File: src/rtl/matrix_uop_sequencer.sv
// matrix_uop_sequencer: decodes one matrix instruction in ID and expands it
// into a row-by-row micro-op stream for the matrix unit, stalling IF/ID until
// the whole stream has been issued.
// Optional build macro: MATRIX_SEQ_PERF_EN adds perf_uops / perf_stall counters.
module matrix_uop_sequencer #(
  parameter int unsigned ROWS       = 4,
  parameter int unsigned ADDR_W     = 32,
  parameter logic [6:0]  MAT_OPCODE = 7'b0001011,
  localparam int unsigned RW        = (ROWS > 1) ? $clog2(ROWS) : 1
) (
  input  logic              clk,
  input  logic              rst,
  input  logic              id_valid,
  input  logic [31:0]       id_inst,
  output logic              id_ready,
  input  logic [ADDR_W-1:0] rs1_val,
  input  logic [ADDR_W-1:0] rs2_val,
  input  logic              flush,
  output logic              stall,
  output logic              uop_valid,
  input  logic              uop_ready,
  output logic [2:0]        uop_kind,
  output logic [RW-1:0]     uop_row,
  output logic [ADDR_W-1:0] uop_addr,
  output logic              uop_last,
  output logic              done,
  output logic              illegal
`ifdef MATRIX_SEQ_PERF_EN
  ,
  output logic [31:0]       perf_uops,
  output logic [31:0]       perf_stall
`endif
);

  localparam logic [RW-1:0] ROW_LAST = RW'(ROWS - 1);

  typedef enum logic [1:0] {
    ST_IDLE,
    ST_ISSUE,
    ST_DONE
  } state_t;

  state_t              state_q, state_d;
  logic [ADDR_W-1:0]   stride_q, stride_d;
  logic                valid_d;
  logic [2:0]          kind_d;
  logic [RW-1:0]       row_d;
  logic [ADDR_W-1:0]   addr_d;
  logic                last_d;
  logic                done_d;
  logic                illegal_d;

  logic                is_mat;
  logic [2:0]          funct3;
  logic                row_op;
  logic                single_op;
  logic                handshake;
  logic                unused_inst;

  // Instruction decode from opcode and funct3
  assign is_mat    = id_valid & (id_inst[6:0] == MAT_OPCODE);
  assign funct3    = id_inst[14:12];
  assign row_op    = (funct3 == 3'b000) | (funct3 == 3'b001) | (funct3 == 3'b100);
  assign single_op = (funct3 == 3'b010) | (funct3 == 3'b011);
  assign handshake = uop_valid & uop_ready;
  assign unused_inst = ^{id_inst[31:15], id_inst[11:7]};

  // Front-end handshake: accept only when idle, hold IF/ID while busy or decoding
  assign id_ready = (state_q == ST_IDLE);
  assign stall    = is_mat | (state_q != ST_IDLE);

  // State register
  always_ff @(posedge clk or posedge rst) begin
    if (rst) begin
      state_q <= ST_IDLE;
    end else begin
      state_q <= state_d;
    end
  end

  // Next-state and next-output logic
  always_comb begin
    state_d   = state_q;
    stride_d  = stride_q;
    valid_d   = uop_valid;
    kind_d    = uop_kind;
    row_d     = uop_row;
    addr_d    = uop_addr;
    last_d    = uop_last;
    done_d    = 1'b0;
    illegal_d = 1'b0;
    unique case (state_q)
      ST_IDLE: begin
        if (is_mat && !flush) begin
          if (row_op || single_op) begin
            state_d  = ST_ISSUE;
            valid_d  = 1'b1;
            kind_d   = funct3;
            row_d    = '0;
            addr_d   = rs1_val;
            stride_d = rs2_val;
            last_d   = single_op | (ROW_LAST == '0);
          end else begin
            illegal_d = 1'b1;
          end
        end
      end
      ST_ISSUE: begin
        if (flush) begin
          // A uop handshaking alongside flush is still delivered; flush wins on state
          state_d = ST_IDLE;
          valid_d = 1'b0;
        end else if (handshake) begin
          if (uop_last) begin
            state_d = ST_DONE;
            valid_d = 1'b0;
            done_d  = 1'b1;
          end else begin
            row_d  = uop_row + RW'(1);
            addr_d = uop_addr + stride_q;
            last_d = (row_d == ROW_LAST);
          end
        end
      end
      ST_DONE: begin
        state_d = ST_IDLE;
      end
      default: begin
        state_d = ST_IDLE;
        valid_d = 1'b0;
      end
    endcase
  end

  // Registered uop outputs and latched stride
  always_ff @(posedge clk or posedge rst) begin
    if (rst) begin
      stride_q  <= '0;
      uop_valid <= 1'b0;
      uop_kind  <= 3'b000;
      uop_row   <= '0;
      uop_addr  <= '0;
      uop_last  <= 1'b0;
      done      <= 1'b0;
      illegal   <= 1'b0;
    end else begin
      stride_q  <= stride_d;
      uop_valid <= valid_d;
      uop_kind  <= kind_d;
      uop_row   <= row_d;
      uop_addr  <= addr_d;
      uop_last  <= last_d;
      done      <= done_d;
      illegal   <= illegal_d;
    end
  end

`ifdef MATRIX_SEQ_PERF_EN
  // Free-running handshake and stall-cycle counters, cleared only by reset
  always_ff @(posedge clk or posedge rst) begin
    if (rst) begin
      perf_uops  <= 32'd0;
      perf_stall <= 32'd0;
    end else begin
      if (handshake) perf_uops <= perf_uops + 32'd1;
      if (stall)     perf_stall <= perf_stall + 32'd1;
    end
  end
`else
  // Performance counters are not built in this configuration
`endif

endmodule

File: config.mk
export PLATFORM = asap7
export DESIGN_NAME = matrix_uop_sequencer
export DESIGN_NICKNAME = d
export VERILOG_FILES = /design/src/rtl/matrix_uop_sequencer.sv
export SDC_FILE = /design/constraint.sdc
export NUM_CORES = 1
export LEC_CHECK = 0
export ABC_CLOCK_PERIOD_IN_PS = 330
export BUFFER_PORTS_ARGS = -buffer_cell BUFx2_ASAP7_75t_R
export CAP_MARGIN = 20
export CORE_MARGIN = 3
export CORE_UTILIZATION = 23
export CORNER = BC
export CTS_CLUSTER_SIZE = 14
export DETAILED_ROUTE_END_ITERATION = 7
export GPL_ROUTABILITY_DRIVEN = 0
export PLACE_DENSITY = 0.46
export SETUP_SLACK_MARGIN = 20.0
export SLEW_MARGIN = 15
export SYNTH_ARGS = -nofsm -noshare
export SYNTH_HDL_FRONTEND = slang
export SYNTH_SLANG_ARGS = --single-unit
File: constraint.sdc
# times in ps, capacitances in fF
create_clock -name clk -period 330 [get_ports clk]
set_input_delay 66 -clock clk [delete_from_list [all_inputs] [get_ports clk]]
set_output_delay 66 -clock clk [all_outputs]
set_load 3 [all_outputs]
After elaboration in Yosys (flattened, before gate mapping)
Index checks and enable logic that the tools add are counted.
Widths: inputs -> output; s select.
{"block": "totals", "ff_bits": 75, "latchBits": 0, "ramBits": 0, "romBits": 0, "output_inout_bits": 43, "word_cells": 82, "memories": 0}
{"block": "classes", "addsub": 2, "multipliers": 0, "div": 0, "n_lt_le_gt_ge": 0, "eq_ne": 15, "shift": 0, "n_mux": 37, "bitwise": 7, "reduce_logical": 12}
{"op": "$mux 32", "count": 5}
{"op": "$pmux 32 s2", "count": 1}
{"op": "$add 32x32->32", "count": 1}
{"op": "$mux 2", "count": 10}
{"op": "$mux 1", "count": 17}
{"op": "$reduce_and 5->1", "count": 2}
{"op": "$pmux 2 s2", "count": 2}
{"op": "$eq 7x4->1 const B", "count": 1}
{"op": "$eq 3x2->1 const B", "count": 2}
{"op": "$ne 2x2->1 const B", "count": 3}
{"op": "$ne 3x3->1 const B", "count": 2}
{"op": "$reduce_and 6->1", "count": 1}
{"op": "$eq 2x2->1 const B", "count": 2}
{"op": "$ne 2x1->1 const B", "count": 2}
{"op": "$or 1x1->1", "count": 4}
{"op": "$reduce_and 4->1", "count": 1}
{"op": "$reduce_bool 2->1", "count": 2}
{"op": "$eq 3x1->1 const B", "count": 1}
{"op": "$eq 3x3->1 const B", "count": 1}
{"op": "$logic_not 3->1", "count": 1}
{"op": "$pmux 1 s3", "count": 1}
{"op": "$reduce_and 3->1", "count": 1}
{"op": "$add 2x1->2 const B", "count": 1}
{"op": "$and 1x1->1", "count": 2}
{"op": "other kinds (7)", "count": 7}

Longest topological paths before layout
Gate-level depths: netlist of run 1.
{"block": "logic_depth", "depth_word": 7, "mapped_depth": 10, "ltp_nobuf": 10}

Worst setup path before layout of run 1
Ideal clock, no wire load.
{"block": "synth_timing", "path_type": "register to register", "start": "register uop_addr[1]", "end": "register uop_addr[26]", "setup_ps": 5.9, "t_arrival_ps": 284.7, "required_time_ps": 324.1, "setup_slack_ps": 39.4, "path_stages_with_launch": 11, "n_path_buf": 0, "period_less_slack_ps": 290.6, "cell_sequence": "DFFASRHQNx1 -> INVx1 -> FAx1 -> MAJx2 -> OA221x2 -> OR4x1 -> AO31x2 -> AOI21x1 -> NOR3x1 -> OR4x1 -> OA211x2"}
{"block": "synth_between", "elab_chain_cells": 5}
{"item": "start, declared", "line_no": "24", "rtl": "output logic [ADDR_W-1:0] uop_addr,"}
{"item": "start signal, assigned", "line_no": "151", "rtl": "uop_addr <= addr_d;"}
{"item": "$add 32x32->32", "line_no": "120", "rtl": "addr_d = uop_addr + stride_q;"}
{"item": "$mux 32", "line_no": "114", "rtl": "if (uop_last) begin"}
{"item": "$mux 32", "line_no": "113", "rtl": "end else if (handshake) begin"}
{"item": "$mux 32", "line_no": "109", "rtl": "if (flush) begin"}
{"item": "$pmux 32 s2", "line_no": "92", "rtl": "unique case (state_q)"}
No other way between the ends. The select of a mux whose other input is x is not followed.
A chain may end at the register's enable or synchronous reset.

Worst setup path in the final report of run 1
{"block": "layout_timing", "start": "register stride_q[0]", "end": "register uop_addr[28]"}
{"block": "layout_between", "elab_chain_cells": 5}
{"item": "start, declared", "line_no": "44", "rtl": "logic [ADDR_W-1:0] stride_q, stride_d;"}
{"item": "start signal, assigned", "line_no": "147", "rtl": "stride_q <= stride_d;"}
{"item": "$add 32x32->32", "line_no": "120"}
{"item": "$mux 32", "line_no": "114"}
{"item": "$mux 32", "line_no": "113"}
{"item": "$mux 32", "line_no": "109"}
{"item": "$pmux 32 s2", "line_no": "92"}
No other way between the ends. The select of a mux whose other input is x is not followed.

==> flow_results.org, run 1 <==
** Global route
- The number of global-route vias before repair came to 7,661.
- Entering global routing, the biggest net connects 31 pins.
- The first global-routing pass estimated 4.855 mm of wire.
- GRT overflow :: 0
- Global routing consumed, over all layers together, 5.271% of the routing resources.

** Routing
- Wire length per cell :: 2.927 um
- Final ANT Viol Nets :: 0
- The first TritonRoute pass finished after 4 iterations.
- Overall via count from detail_route :: 8,450
- Using the TritonRoute via totals, the vias-per-cell ratio works out to 7.310.
- Total M4 wirelength after detailed routing :: 303 um
- Wires add up to 3.384 mm.
- Routed length on M2 :: 1.366 mm
- In the routed design, unresolved DRC markers number 0.
- The routed design uses 1.533 mm of M3 wire.
- Drt initial violations :: 171

** Worst setup path
- Longest individual stage delay on the worst path :: 54 ps
- Depth of the most critical reg-to-reg path :: 10
- In this design, the largest share of critical-path delay is due to compound AO/OA/AOI/OAI gates.
- Cell breakdown of the critical path :: NOR2x1 -> FAx1 -> MAJx2 -> OA221x2 -> OR4x1 -> AO21x1 -> AO21x2 -> NAND2x1 -> AND4x1 -> OA211x2
- Together, buffers and inverters on the worst path number 0.
- Kind of critical path :: reg2reg
- STA puts the critical path data arrival time at 331 ps.
- Crit Path Max Fanout :: 4
- The worst setup path is captured at a register.
- The slowest stage of the critical path is the DFFASRHQNx1_ASAP7_75t_R cell.
- STA puts the critical path data required time at 359 ps.
- Startpoint class of the critical path :: register
- Levels on crit path :: 10

** Floorplanning
- Chip height :: 27.50 um
- Starting density of the core :: 23.54%
- The die is 27.50 um wide.
- Core area :: 451.5 um2
- Die area :: 756.0 um2
- The floorplan has 78 rows.
- I/O pin total :: 144

** STA
- Final Setup Violations :: 0
- Summed over all failing endpoints, the final setup total negative slack is 0 ps.
- For this run, the top clock speed supported by timing is 3319 MHz.
- Setup repair after global routing left no endpoint under its margin.
- Final worst clock skew :: 3.231 ps
- The routed design could run at a clock period as short as 301.3 ps.
- Tightest slew margin relative to the limit :: 60.34%
- The final max-slew violation count is 0.
- Final cycle utilization of the critical path :: 91.30%
- Final critical-path setup slack :: 28.70 ps
- Final Hold Fails :: 0
- Actual transition at the worst max-transition pin :: 126.9 ps

** Cells and area
- Number of antenna cells inserted :: 0
- Total of fill cells in the finished design :: 2,178
- Relative to the synthesized area, the layout overhead comes to 14.80%.
- Post-layout net count :: 1,098
- Final std cell area, no fill :: 122.0 um2
- Ratio of cells with drive above 1 in the final layout :: 42.70%

** Placed design
- At the placement stage, the worst setup path has a slack of 27.20 ps.
- The wire-length estimate of the detail-placed layout is 2.669 mm.
- PortBufs :: 121
- In this run the cell area measured after placement is 119.8 um2.

** Clock network
- TritonCTS built the clock tree.
- The tree built by TritonCTS fans out to 75 sinks.
- Number of clock buffers inserted by TritonCTS :: 9
- The tree is rooted in a BUFx8_ASAP7_75t_R.
- The H-tree was split into 3 levels.
- Reg clk slew, reported paths :: 14 ps
- Worst-skew pair later-pin latency :: 45 ps
- The clock passes through at most 2 buffers.

** Hold path
- Hold Crit Depth :: 3
- The worst hold path belongs to the class in2reg.

** Pwr
- IR analysis of the VDD net gives a maximum drop of 2.917 mV.
- Leak pwr :: 74.93 nW
- Power spread over the standard cell area amounts to 10,780 nW/um2.

** Synth
- In the synthesized netlist the dominant register cell turns out to be DFFASRHQNx1_ASAP7_75t_R.
- Counting distinct cell types in the post-synthesis netlist gives 46.
- For this run, the number of Yosys warnings is 1.
- Fraction of the yosys area taken by sequential cells :: 26.75%
- Avg Cell Area, Syn :: 0.1285 um2
- Synthesized flop and latch total :: 75
- Of all flip-flops after synthesis, the portion carrying an async set or reset was 100.0%.
- The cell count after synthesis came out at 827.
- Total standard cell area after synthesis :: 106.3 um2

** Run
- Count of maximum capacitance violations :: 0

** Status
- Status :: finished, final reports clean
[registers in the layout, summed over array words and instances (netlist names)]
name and cells:
state_q 2, uop_row 2, uop_last 1, stride_q 32, done 1, illegal 1, uop_valid 1, uop_addr 32
uop_kind 3
[placed cells by master (no fill, tap or decap), drive strengths merged, types with 24 or more instances in the layout]
cell type / n
AND4: 24
OR3: 30
AND3: 42
XNOR2: 35
NAND2: 62
OR4: 24
AND2: 24
XOR2: 32
OR2: 29
BUF: 164
TIEHI: 75
OA21: 72
AO21: 56
INV: 76
DFFASRHQN: 75
OAI21: 28
[logic make-up (layout without fill, tap and decap cells)]
| family | count (synthesis) | in the layout | synth area share, % |
|---|---|---|---|
| simple gates | 274 | 274 | 24.10 |
| xor+xnor | 67 | 67 | 10.17 |
| other cells | 1 | 75 | 0.04116 |
| flops | 75 | 75 | 26.75 |
| compound gates | 254 | 254 | 28.33 |
| buf+inv | 141 | 240 | 8.684 |
| fa+ha+maj | 15 | 15 | 1.921 |
[routing by layer]
layer | share of wire, % | up-vias | GRT usage, %
M1 | - | 3164 | -
M4 | 9.0 | 94 | 2.586
M7 | 0 | - | 0
M2 | 40 | 4820 | 11.52
M6 | 0 | 0 | 0
M3 | 45 | 372 | 9.775
M5 | 5.3 | 0 | 1.959
[synth_stat cells (27+ instances only)]
master	instances	share of area (%)
AND3x1_ASAP7_75t_R	42	3.5
AO21x1_ASAP7_75t_R	55	4.5
BUFx2_ASAP7_75t_R	52	3.6
DFFASRHQNx1_ASAP7_75t_R	75	27
INVx1_ASAP7_75t_R	72	3.0
NAND2x1_ASAP7_75t_R	62	5.1
OA21x2_ASAP7_75t_R	72	6.9
OAI21x1_ASAP7_75t_R	28	3.1
OR2x2_ASAP7_75t_R	29	2.4
OR3x1_ASAP7_75t_R	27	2.2
XNOR2x2_ASAP7_75t_R	31	4.7
XOR2x2_ASAP7_75t_R	32	4.8
[worst min-delay path, cell delays in order]
cell	delay, ps
BUFx2_ASAP7_75t_R	11
AOI21x1_ASAP7_75t_R	8
OAI22x1_ASAP7_75t_R	6
[where the power goes]
group	switching (mW)	internal [mW]
Clock	0.142	0.147
Sequential	0.0680	0.303
Combinational	0.326	0.329
[layout make-up]
class,count,area (um2),share of cell area (%)
repair buffers,153,11.74,9.620
well taps,156,4.549,3.729
flip-flops and latches,75,28.43,23.30
clock inverters,4,0.3208,0.2629
tie cells,75,3.281,2.689
multi-input cells,610,68.70,56.31
clock buffers,11,1.823,1.494
inverters,72,3.164,2.593
[what timing repair did]
| item | in CTS | in global routing |
|---|---|---|
| endpoints found under the hold margin | 0 | 0 |
| setup buffers | 0 | 1 |
| hold buffers | 0 | 0 |
| gates resized for setup | 0 | 1 |
| setup endpoints to repair | 0 | 3 |
[stage by stage]
step                std cells  hold slack (ps)  total power, mW  util (%)
detailed placement       1140            46.05            1.034     26.53
CTS                      1155            30.52            1.329     27.00
floorplan                 901            43.07           0.9251         -
global placement         1140            46.56            1.033     26.53
global route             1156            30.59            1.371     27.02
finish                   1156            33.79            1.316     27.02
[path summary, 6_finish.rpt]
path / startpoint / endpoint / slack, ps
max: stride_q[0] / uop_addr[28] / 29
min: rs1_val[3] / uop_addr[3] / 34
max reg2reg: stride_q[0] / uop_addr[28] / 29
min reg2reg: uop_addr[3] / uop_addr[3] / 47
max in group asynchronous: rst / uop_kind[2] / 221
min in group asynchronous: rst / uop_addr[17] / 35
No activity file was read; power rests on OpenSTA's default activity.
==> run 2: changes to the inputs <==
- BUFFER_PORTS_ARGS: -buffer_cell BUFx2_ASAP7_75t_R -> -buffer_cell BUFx4_ASAP7_75t_R
==> run 2 against run 1 <==
  * Utilization is 0.98 points higher
  * Worst hold slack better by 4.7 ps
  * Total power is 5.1% higher
  * Non-clock buffer count is 3 higher
  * Flip-flop and latch count stayed put
  * Clock power is 13% higher
  * Worst setup slack worse by 0.83 ps
  * Clock-buffer cell count is 2 higher
  * Critical endpoint unchanged
==> flow_results.org, run 2 (synthesis results as in run 1) <==
** Status
- The run finished with clean final reports.

** Clock network
- Number of clock buffers inserted by TritonCTS :: 9 (unchanged)
- The tree is rooted in a BUFx8_ASAP7_75t_R.
- The hold buffer count at cts came to 0 (unchanged).
- Post-CTS repair timing setup buffer count :: 0 (unchanged)
- Clock tree from TritonCTS :: done
- The CTS clock-pin slew for the worst setup and hold paths was 16 ps (about the same).
- The maximum clock insertion buffer count was 2 (unchanged).
- The number of clock sinks seen by CTS was 75 (unchanged).
- CTS H-Tree Depth :: 3 (unchanged)
- The clock latency on the worst-skew pair is 45 ps (about the same).
- The number of gates resized after cts is 0 (unchanged).

** Placed design
- PortBufs :: 121 (unchanged)
- The post-placement worst setup slack was 26.58 ps (-0.6153 ps).
- Placed wire-length estimate :: 2.666 mm (-0.13%)
- The instance count after placement with tap cells included was 1,142 (+0.18%).
- DP Area :: 123.7 um2 (+3.3%)

** Cells and area
- Ratio of cells with drive above 1 in the final layout :: 42.83% (+0.13 points)
- Number of antenna cells inserted :: 0 (unchanged)
- Leaving out fill and tap cells, the most frequent cells in the layout are BUFx4_ASAP7_75t_R (121), DFFASRHQNx1_ASAP7_75t_R (75), TIEHIx1_ASAP7_75t_R (75), OA21x2_ASAP7_75t_R (72), INVx1_ASAP7_75t_R (71).
- Filler-free cell count of the finished design :: 1,160 (+0.35%)
- Relative to the synthesized area, the layout overhead comes to 18.96%.
- Biggest registers after layout :: stride_q: 32 flops, uop_addr: 32 flops, uop_kind: 3 flops
- The number of nets at the end of the flow came to 1,101 (+0.27%).
- The utilization after layout is 28.00% (+0.98 points).
- Leaving out fill and tap cells, the most frequent cell in the layout is BUFx4_ASAP7_75t_R.
- The cell area after layout came to 126.4 um2 (+3.6%).

** Floorplanning
- The chip width was 27.50 um (unchanged).
- The number of rows in the core area was 78 (unchanged).
- I/O pin total :: 144 (unchanged)
- The height of the die is 27.50 um (unchanged).
- Core area :: 451.5 um2 (unchanged)
- The initial standard-cell utilization of the core was 23.54% (unchanged).
- The total die area came to 756.0 um2 (unchanged).

** Routing
- The total length of routed M4 wires is 267 um (-12%).
- Wire length on M3 :: 1.496 mm (-2.4%)
- The via-per-instance ratio was 7.259 (-0.70%).
- The post-route antenna net violation count was 0 (unchanged).
- The detailed-router iteration count before antenna repair was 4 (unchanged).
- The routed length per placed instance came to 2.880 um (-1.6%).
- Overall via count from detail_route :: 8,420 (-0.36%)
- Final routed wirelength across all metal layers :: 3.341 mm (-1.3%)
- The DRC violations left came to 0 (unchanged).
- The DRC marker count from the first detailed-route iteration is 195 (+14%).
- Routed length on M2 :: 1.389 mm (+1.7%)

** STA
- Tightest slew margin relative to the limit :: 55.62% (-4.7 points)
- Total negative slack :: 0 ps (unchanged)
- The final max-slew violation count came to 0 (unchanged).
- Final cycle utilization of the critical path :: 91.55% (+0.25 points)
- Final critical-path setup slack :: 27.88 ps (-0.8271 ps)
- The clock period minus final worst setup slack was 302.1 ps (+0.8271 ps).
- Final Hold Fails :: 0 (unchanged)
- The transition time at the pin with the least slew margin is 142.0 ps (+15.09 ps).
- The setup clock skew after layout was 3.716 ps (+0.4848 ps).
- The fmax came to 3310 MHz (-0.27%).
- The final setup violation count came to 0 (unchanged).
- Unrepaired setup endpoints after global routing :: no

** Worst setup path
- Arr. time, crit path :: 331 ps (about the same)
- The combined buffer and inverter count along the critical path is 0 (unchanged).
- CP endpoint kind :: register
- The data required time of the worst path is 359 ps (about the same).
- Setup slack of the worst register-to-register path :: 28 ps (about the same)
- Startpoint class of the critical path :: register
- Critical path's slowest cell :: DFFASRHQNx1_ASAP7_75t_R
- The kind of cell with the highest combined delay along the critical path is compound AO/OA/AOI/OAI gates.
- CP most frequent cell :: AO21x1_ASAP7_75t_R
- The critical path in this run is classified as reg2reg.
- Longest individual stage delay on the worst path :: 53 ps (about the same)
- Crit Path Max Fanout :: 4 (unchanged)
- Cell breakdown of the critical path :: NOR2x1 -> FAx1 -> MAJx2 -> OA221x2 -> OR4x1 -> AO21x1 -> AO21x1 -> NAND2x1 -> AND4x1 -> OA211x2

** Global route
- Combined global-route utilization of all metal layers :: 5.169% (-0.10 points)
- Maximum number of pins on one net before global-route repair :: 38 (+23%)
- The wire length of the first global-routing pass is 4.788 mm (-1.4%).
- Vias in the first global route :: 7,653 (-0.10%)
- The global route total overflow is 0 (unchanged).

** Pwr
- Pwr per Cell Area :: 10,940 nW/um2 (+1.4%)
- The maximum vdd drop is 3.365 mV (+15%).
- The static leakage came to 80.17 nW (+7.0%).

** Run
- Count of maximum capacitance violations :: 0 (unchanged)

** Hold path
- The path class of the tightest hold or removal check is in2reg.
==> run 2: changes by cell type in the layout (fill, tap and decap cells not counted), sizes merged <==
cell  previous run  this run
INV             76        75
BUF            164       169
==> run 2: worst reg2reg max path: stages, from the launching register on <==
cell	delay [ps]
DFFASRHQNx1_ASAP7_75t_R	53
NOR2x1_ASAP7_75t_R	16
FAx1_ASAP7_75t_R	22
MAJx2_ASAP7_75t_R	27
OA221x2_ASAP7_75t_R	26
OR4x1_ASAP7_75t_R	30
AO21x1_ASAP7_75t_R	24
AO21x1_ASAP7_75t_R	27
NAND2x1_ASAP7_75t_R	19
AND4x1_ASAP7_75t_R	24
OA211x2_ASAP7_75t_R	19
==> run 2: cell type report <==
| type | instances | area [um2] |
|---|---|---|
| Multi-Input combinational cell | 610 | 68.69 |
| Clock inverter | 3 | 0.2187 |
| Tap cell | 156 | 4.549 |
| Sequential cell | 75 | 28.43 |
| Fill cell | 2160 | 325.1 |
| Tie cell | 75 | 3.281 |
| Timing Repair Buffer | 156 | 15.76 |
| Clock buffer | 13 | 2.333 |
| Inverter | 72 | 3.164 |
==> run 2: worst paths after layout <==
path                       cells after the start      endpoint        start
hold reg to reg                                1   uop_addr[3]  uop_addr[3]
setup reg to reg                              10  uop_addr[28]  uop_addr[0]
max in group asynchronous                      3  uop_addr[13]          rst
min in group asynchronous                      2  stride_q[16]          rst
hold / removal                                 3  uop_addr[16]  rs1_val[16]
setup / recovery                              10  uop_addr[28]  uop_addr[0]
==> run 2: through the flow <==
step | hold WS, ps | power [mW]
floorplan | 43.07 | 0.9251
global placement | 46.29 | 1.064
detailed placement | 46.18 | 1.064
CTS | 36.28 | 1.397
global route | 36.19 | 1.438
finish | 38.49 | 1.383
==> run 2: routing by layer <==
| layer | GRT usage [%] | part of all wire, % |
|---|---|---|
| M3 | 9.561 | 45 |
| M6 | 0 | 0 |
| M4 | 2.305 | 8.0 |
| M7 | 0 | 0 |
| M5 | 2.015 | 5.7 |
| M2 | 11.45 | 42 |
==> run 2: where the power goes <==
part / leakage [nW] / internal (mW) / switching, mW
logic: 69.5 / 0.361 / 0.326
registers: 8.47 / 0.303 / 0.0664
clock network: 2.20 / 0.188 / 0.139
total: 80.2 / 0.852 / 0.531
==> run 3: changes to the inputs <==
- MAX_ROUTING_LAYER: not set -> M5
==> run 3 against run 2 <==
  * Flip-flop and latch count stayed put
  * Sequential share of layout area hardly changed
  * Die area is the same
  * Register-to-register slack is essentially flat
  * Clock-buffer cell count shrank 1
  * Clock power about the same
  * Via count barely moved
  * Critical path depth did not move
  * Non-clock buffer count is the same
  * Critical endpoint unchanged
  * Largest cell class unchanged
==> flow_results.org, run 3 (synthesis results as in run 1) <==
** Status
- The flow ran to the end, and the final reports show no timing, DRC or antenna violations.

** Cells and area
- The fraction of final layout cells sized beyond drive strength 1 is 42.83% (unchanged).
- Post-layout net count :: 1,101 (unchanged)
- Number of antenna cells inserted :: 0 (unchanged)
- Final std cell area, no fill :: 126.4 um2 (about the same)
- Most common cell after layout, fill and taps aside :: BUFx4_ASAP7_75t_R
- Most used cells in the layout excluding fill and tap cells :: BUFx4_ASAP7_75t_R (121), DFFASRHQNx1_ASAP7_75t_R (75), TIEHIx1_ASAP7_75t_R (75), OA21x2_ASAP7_75t_R (72), INVx1_ASAP7_75t_R (71)
- The area growth from synthesis to final layout is 18.89% (about the same).
- The largest registers in the layout are stride_q: 32 flops, uop_addr: 32 flops, uop_kind: 3 flops.
- Total of fill cells in the finished design :: 2,201 (+1.9%)

** Placed design
- PortBufs :: 121 (unchanged)
- DP Area :: 123.7 um2 (unchanged)
- The half-perimeter wire length after placement is 2.670 mm (+0.17%).

** Routing
- The routed length per placed instance came to 2.909 um (+1.0%).
- The total wire length was 3.375 mm (+1.0%).
- Final ANT Viol Nets :: 0 (unchanged)
- The DRC violations left was 0 (unchanged).
- Initial DRT Pass Iterations :: 4 (unchanged)
- The DRC marker count from the first detailed-route iteration was 141 (-28%).
- Overall via count from detail_route :: 8,423 (+0.036%)
- Mean number of vias per cell :: 7.261 (about the same)

** Floorplanning
- The initial standard-cell utilization of the core was 23.54% (unchanged).
- Die area :: 756.0 um2 (unchanged)
- The number of rows in the core area came to 78 (unchanged).
- I/O pin total :: 144 (unchanged)
- Core area :: 451.5 um2 (unchanged)
- The height of the die is 27.50 um (unchanged).
- The chip width came to 27.50 um (unchanged).

** Clock network
- Clock tree from TritonCTS :: done
- The hold buffer count at cts was 0 (unchanged).
- The number of clock sinks seen by CTS came to 75 (unchanged).
- The number of H-tree levels is 3 (unchanged).
- Root Buffer :: BUFx8_ASAP7_75t_R
- The number of buffers added for setup after CTS was 0 (unchanged).
- Number of clock buffers inserted by TritonCTS :: 9 (unchanged)
- The maximum clock insertion buffer count is 2 (unchanged).
- The clock latency on the worst-skew pair was 46 ps (about the same).
- Reg clk slew, reported paths :: 14 ps (about the same)
- The number of gates resized after cts is 0 (unchanged).

** Run
- The max-capacitance violation count came to 0 (unchanged).

** STA
- Actual transition at the worst max-transition pin :: 140.2 ps (-1.852 ps)
- The final setup violation count was 0 (unchanged).
- F_max :: 3303 MHz (-0.20%)
- The clock period minus final worst setup slack came to 302.7 ps (+0.5912 ps).
- Setup repair after global routing left no endpoint under its margin.
- The final max-slew violation count is 0 (unchanged).
- The hold violation count in the final report came to 0 (unchanged).
- Total negative slack :: 0 ps (unchanged)
- The period utilization is 91.73% (+0.18 points).
- Final worst clock skew :: 3.557 ps (-0.1592 ps)
- Tightest slew margin relative to the limit :: 56.20% (+0.58 points)

** Global route
- The pin count of the biggest net entering global routing is 38 (unchanged).
- First-pass GRT wire length :: 4.833 mm (+0.94%)
- Combined global-route utilization of all metal layers :: 6.838% (+1.7 points)
- Vias in the first global route :: 7,657 (+0.052%)
- GRT overflow :: 0 (unchanged)

** Worst setup path
- Among all stages on the critical path, the largest delay is contributed by DFFASRHQNx1_ASAP7_75t_R.
- Startpoint class of the critical path :: register
- Required time of the critical path :: 361 ps (+2 ps)
- The delay of the slowest cell on the worst path was 53 ps (about the same).
- Walking the worst path, the cells encountered are NOR2x1 -> FAx1 -> MAJx2 -> OA221x2 -> OR4x1 -> AO21x1 -> AO21x1 -> NAND2x1 -> AND4x1 -> OA211x2.
- CP endpoint kind :: register
- Crit Path Max Fanout :: 4 (unchanged)
- Arr. time, crit path :: 334 ps (+3 ps)
- Combined buffer and inverter count along the critical path :: 0 (unchanged)
- Crit-path leading delay family :: compound AO/OA/AOI/OAI gates
- The critical path is of the reg2reg type.
- Counting stages on the worst path, the most repeated cell is AO21x1_ASAP7_75t_R.

** Hold path
- The path class of the tightest hold or removal check is in2reg.

** Pwr
- Pwr per Cell Area :: 10,940 nW/um2 (about the same)
- Leak pwr :: 80.12 nW (about the same)
- The maximum vdd drop was 2.813 mV (-16%).
run 3: routing by layer:
layer	GRT usage (%)	wire, um	share of wire (%)
M7	-	0	0
M6	-	0	0
M5	1.855	167	4.9
M4	2.254	255	7.6
M3	9.979	1549	46
M2	11.61	1403	42
run 3: final timing paths:
path,depth (start not counted),startpoint,to,slack [ps]
worst min register to register,1,uop_addr[3],uop_addr[3],47
worst max-delay path,10,uop_addr[0],uop_addr[28],27
worst max register to register,10,uop_addr[0],uop_addr[28],27
min in group asynchronous,2,rst,uop_addr[17],54
worst min-delay path,3,rs1_val[13],uop_addr[13],38
max in group asynchronous,3,rst,uop_addr[5],199
run 3: per-stage QoR:
| step | std cells | total power [mW] | hold slack (ps) | setup slack (ps) | utilization (%) |
|---|---|---|---|---|---|
| final | 1160 | 1.382 | 37.52 | 27.29 | 27.99 |
| after global routing | 1160 | 1.436 | 34.96 | 20.92 | 27.99 |
| after CTS | 1158 | 1.393 | 34.40 | 24.94 | 27.95 |
| after detailed placement | 1142 | 1.064 | 46.48 | 28.33 | 27.40 |
| after global placement | 1142 | 1.064 | 46.40 | 28.43 | 27.40 |
| after floorplan | 901 | 0.9251 | 43.07 | 39.35 | - |
run 3: report_power, final:
part	internal [mW]	switching [mW]	total [mW]
Clock	0.176	0.150	0.326
Combinational	0.361	0.326	0.687
Sequential	0.303	0.0666	0.369
Total	0.839	0.544	1.38
run 3: cell type report:
cell class	instances	area (um2)	share of cell area [%]
inverter	72	3.164	2.504
clock inverter	4	0.3645	0.2885
clock buffer	12	2.114	1.673
tap	156	4.549	3.600
timing repair buffer	156	15.76	12.47
sequential	75	28.43	22.50
tie	75	3.281	2.596
multi-input combinational	610	68.69	54.36
run 3: worst register-to-register path, delay by kind of cell, from the launching register on:
kind / cells / stage delay [ps]
adder cells (fa/ha/maj): 2 / 50
AO/OA/AOI/OAI: 4 / 97
AND/OR/NAND/NOR: 4 / 89
flip-flops: 1 / 53
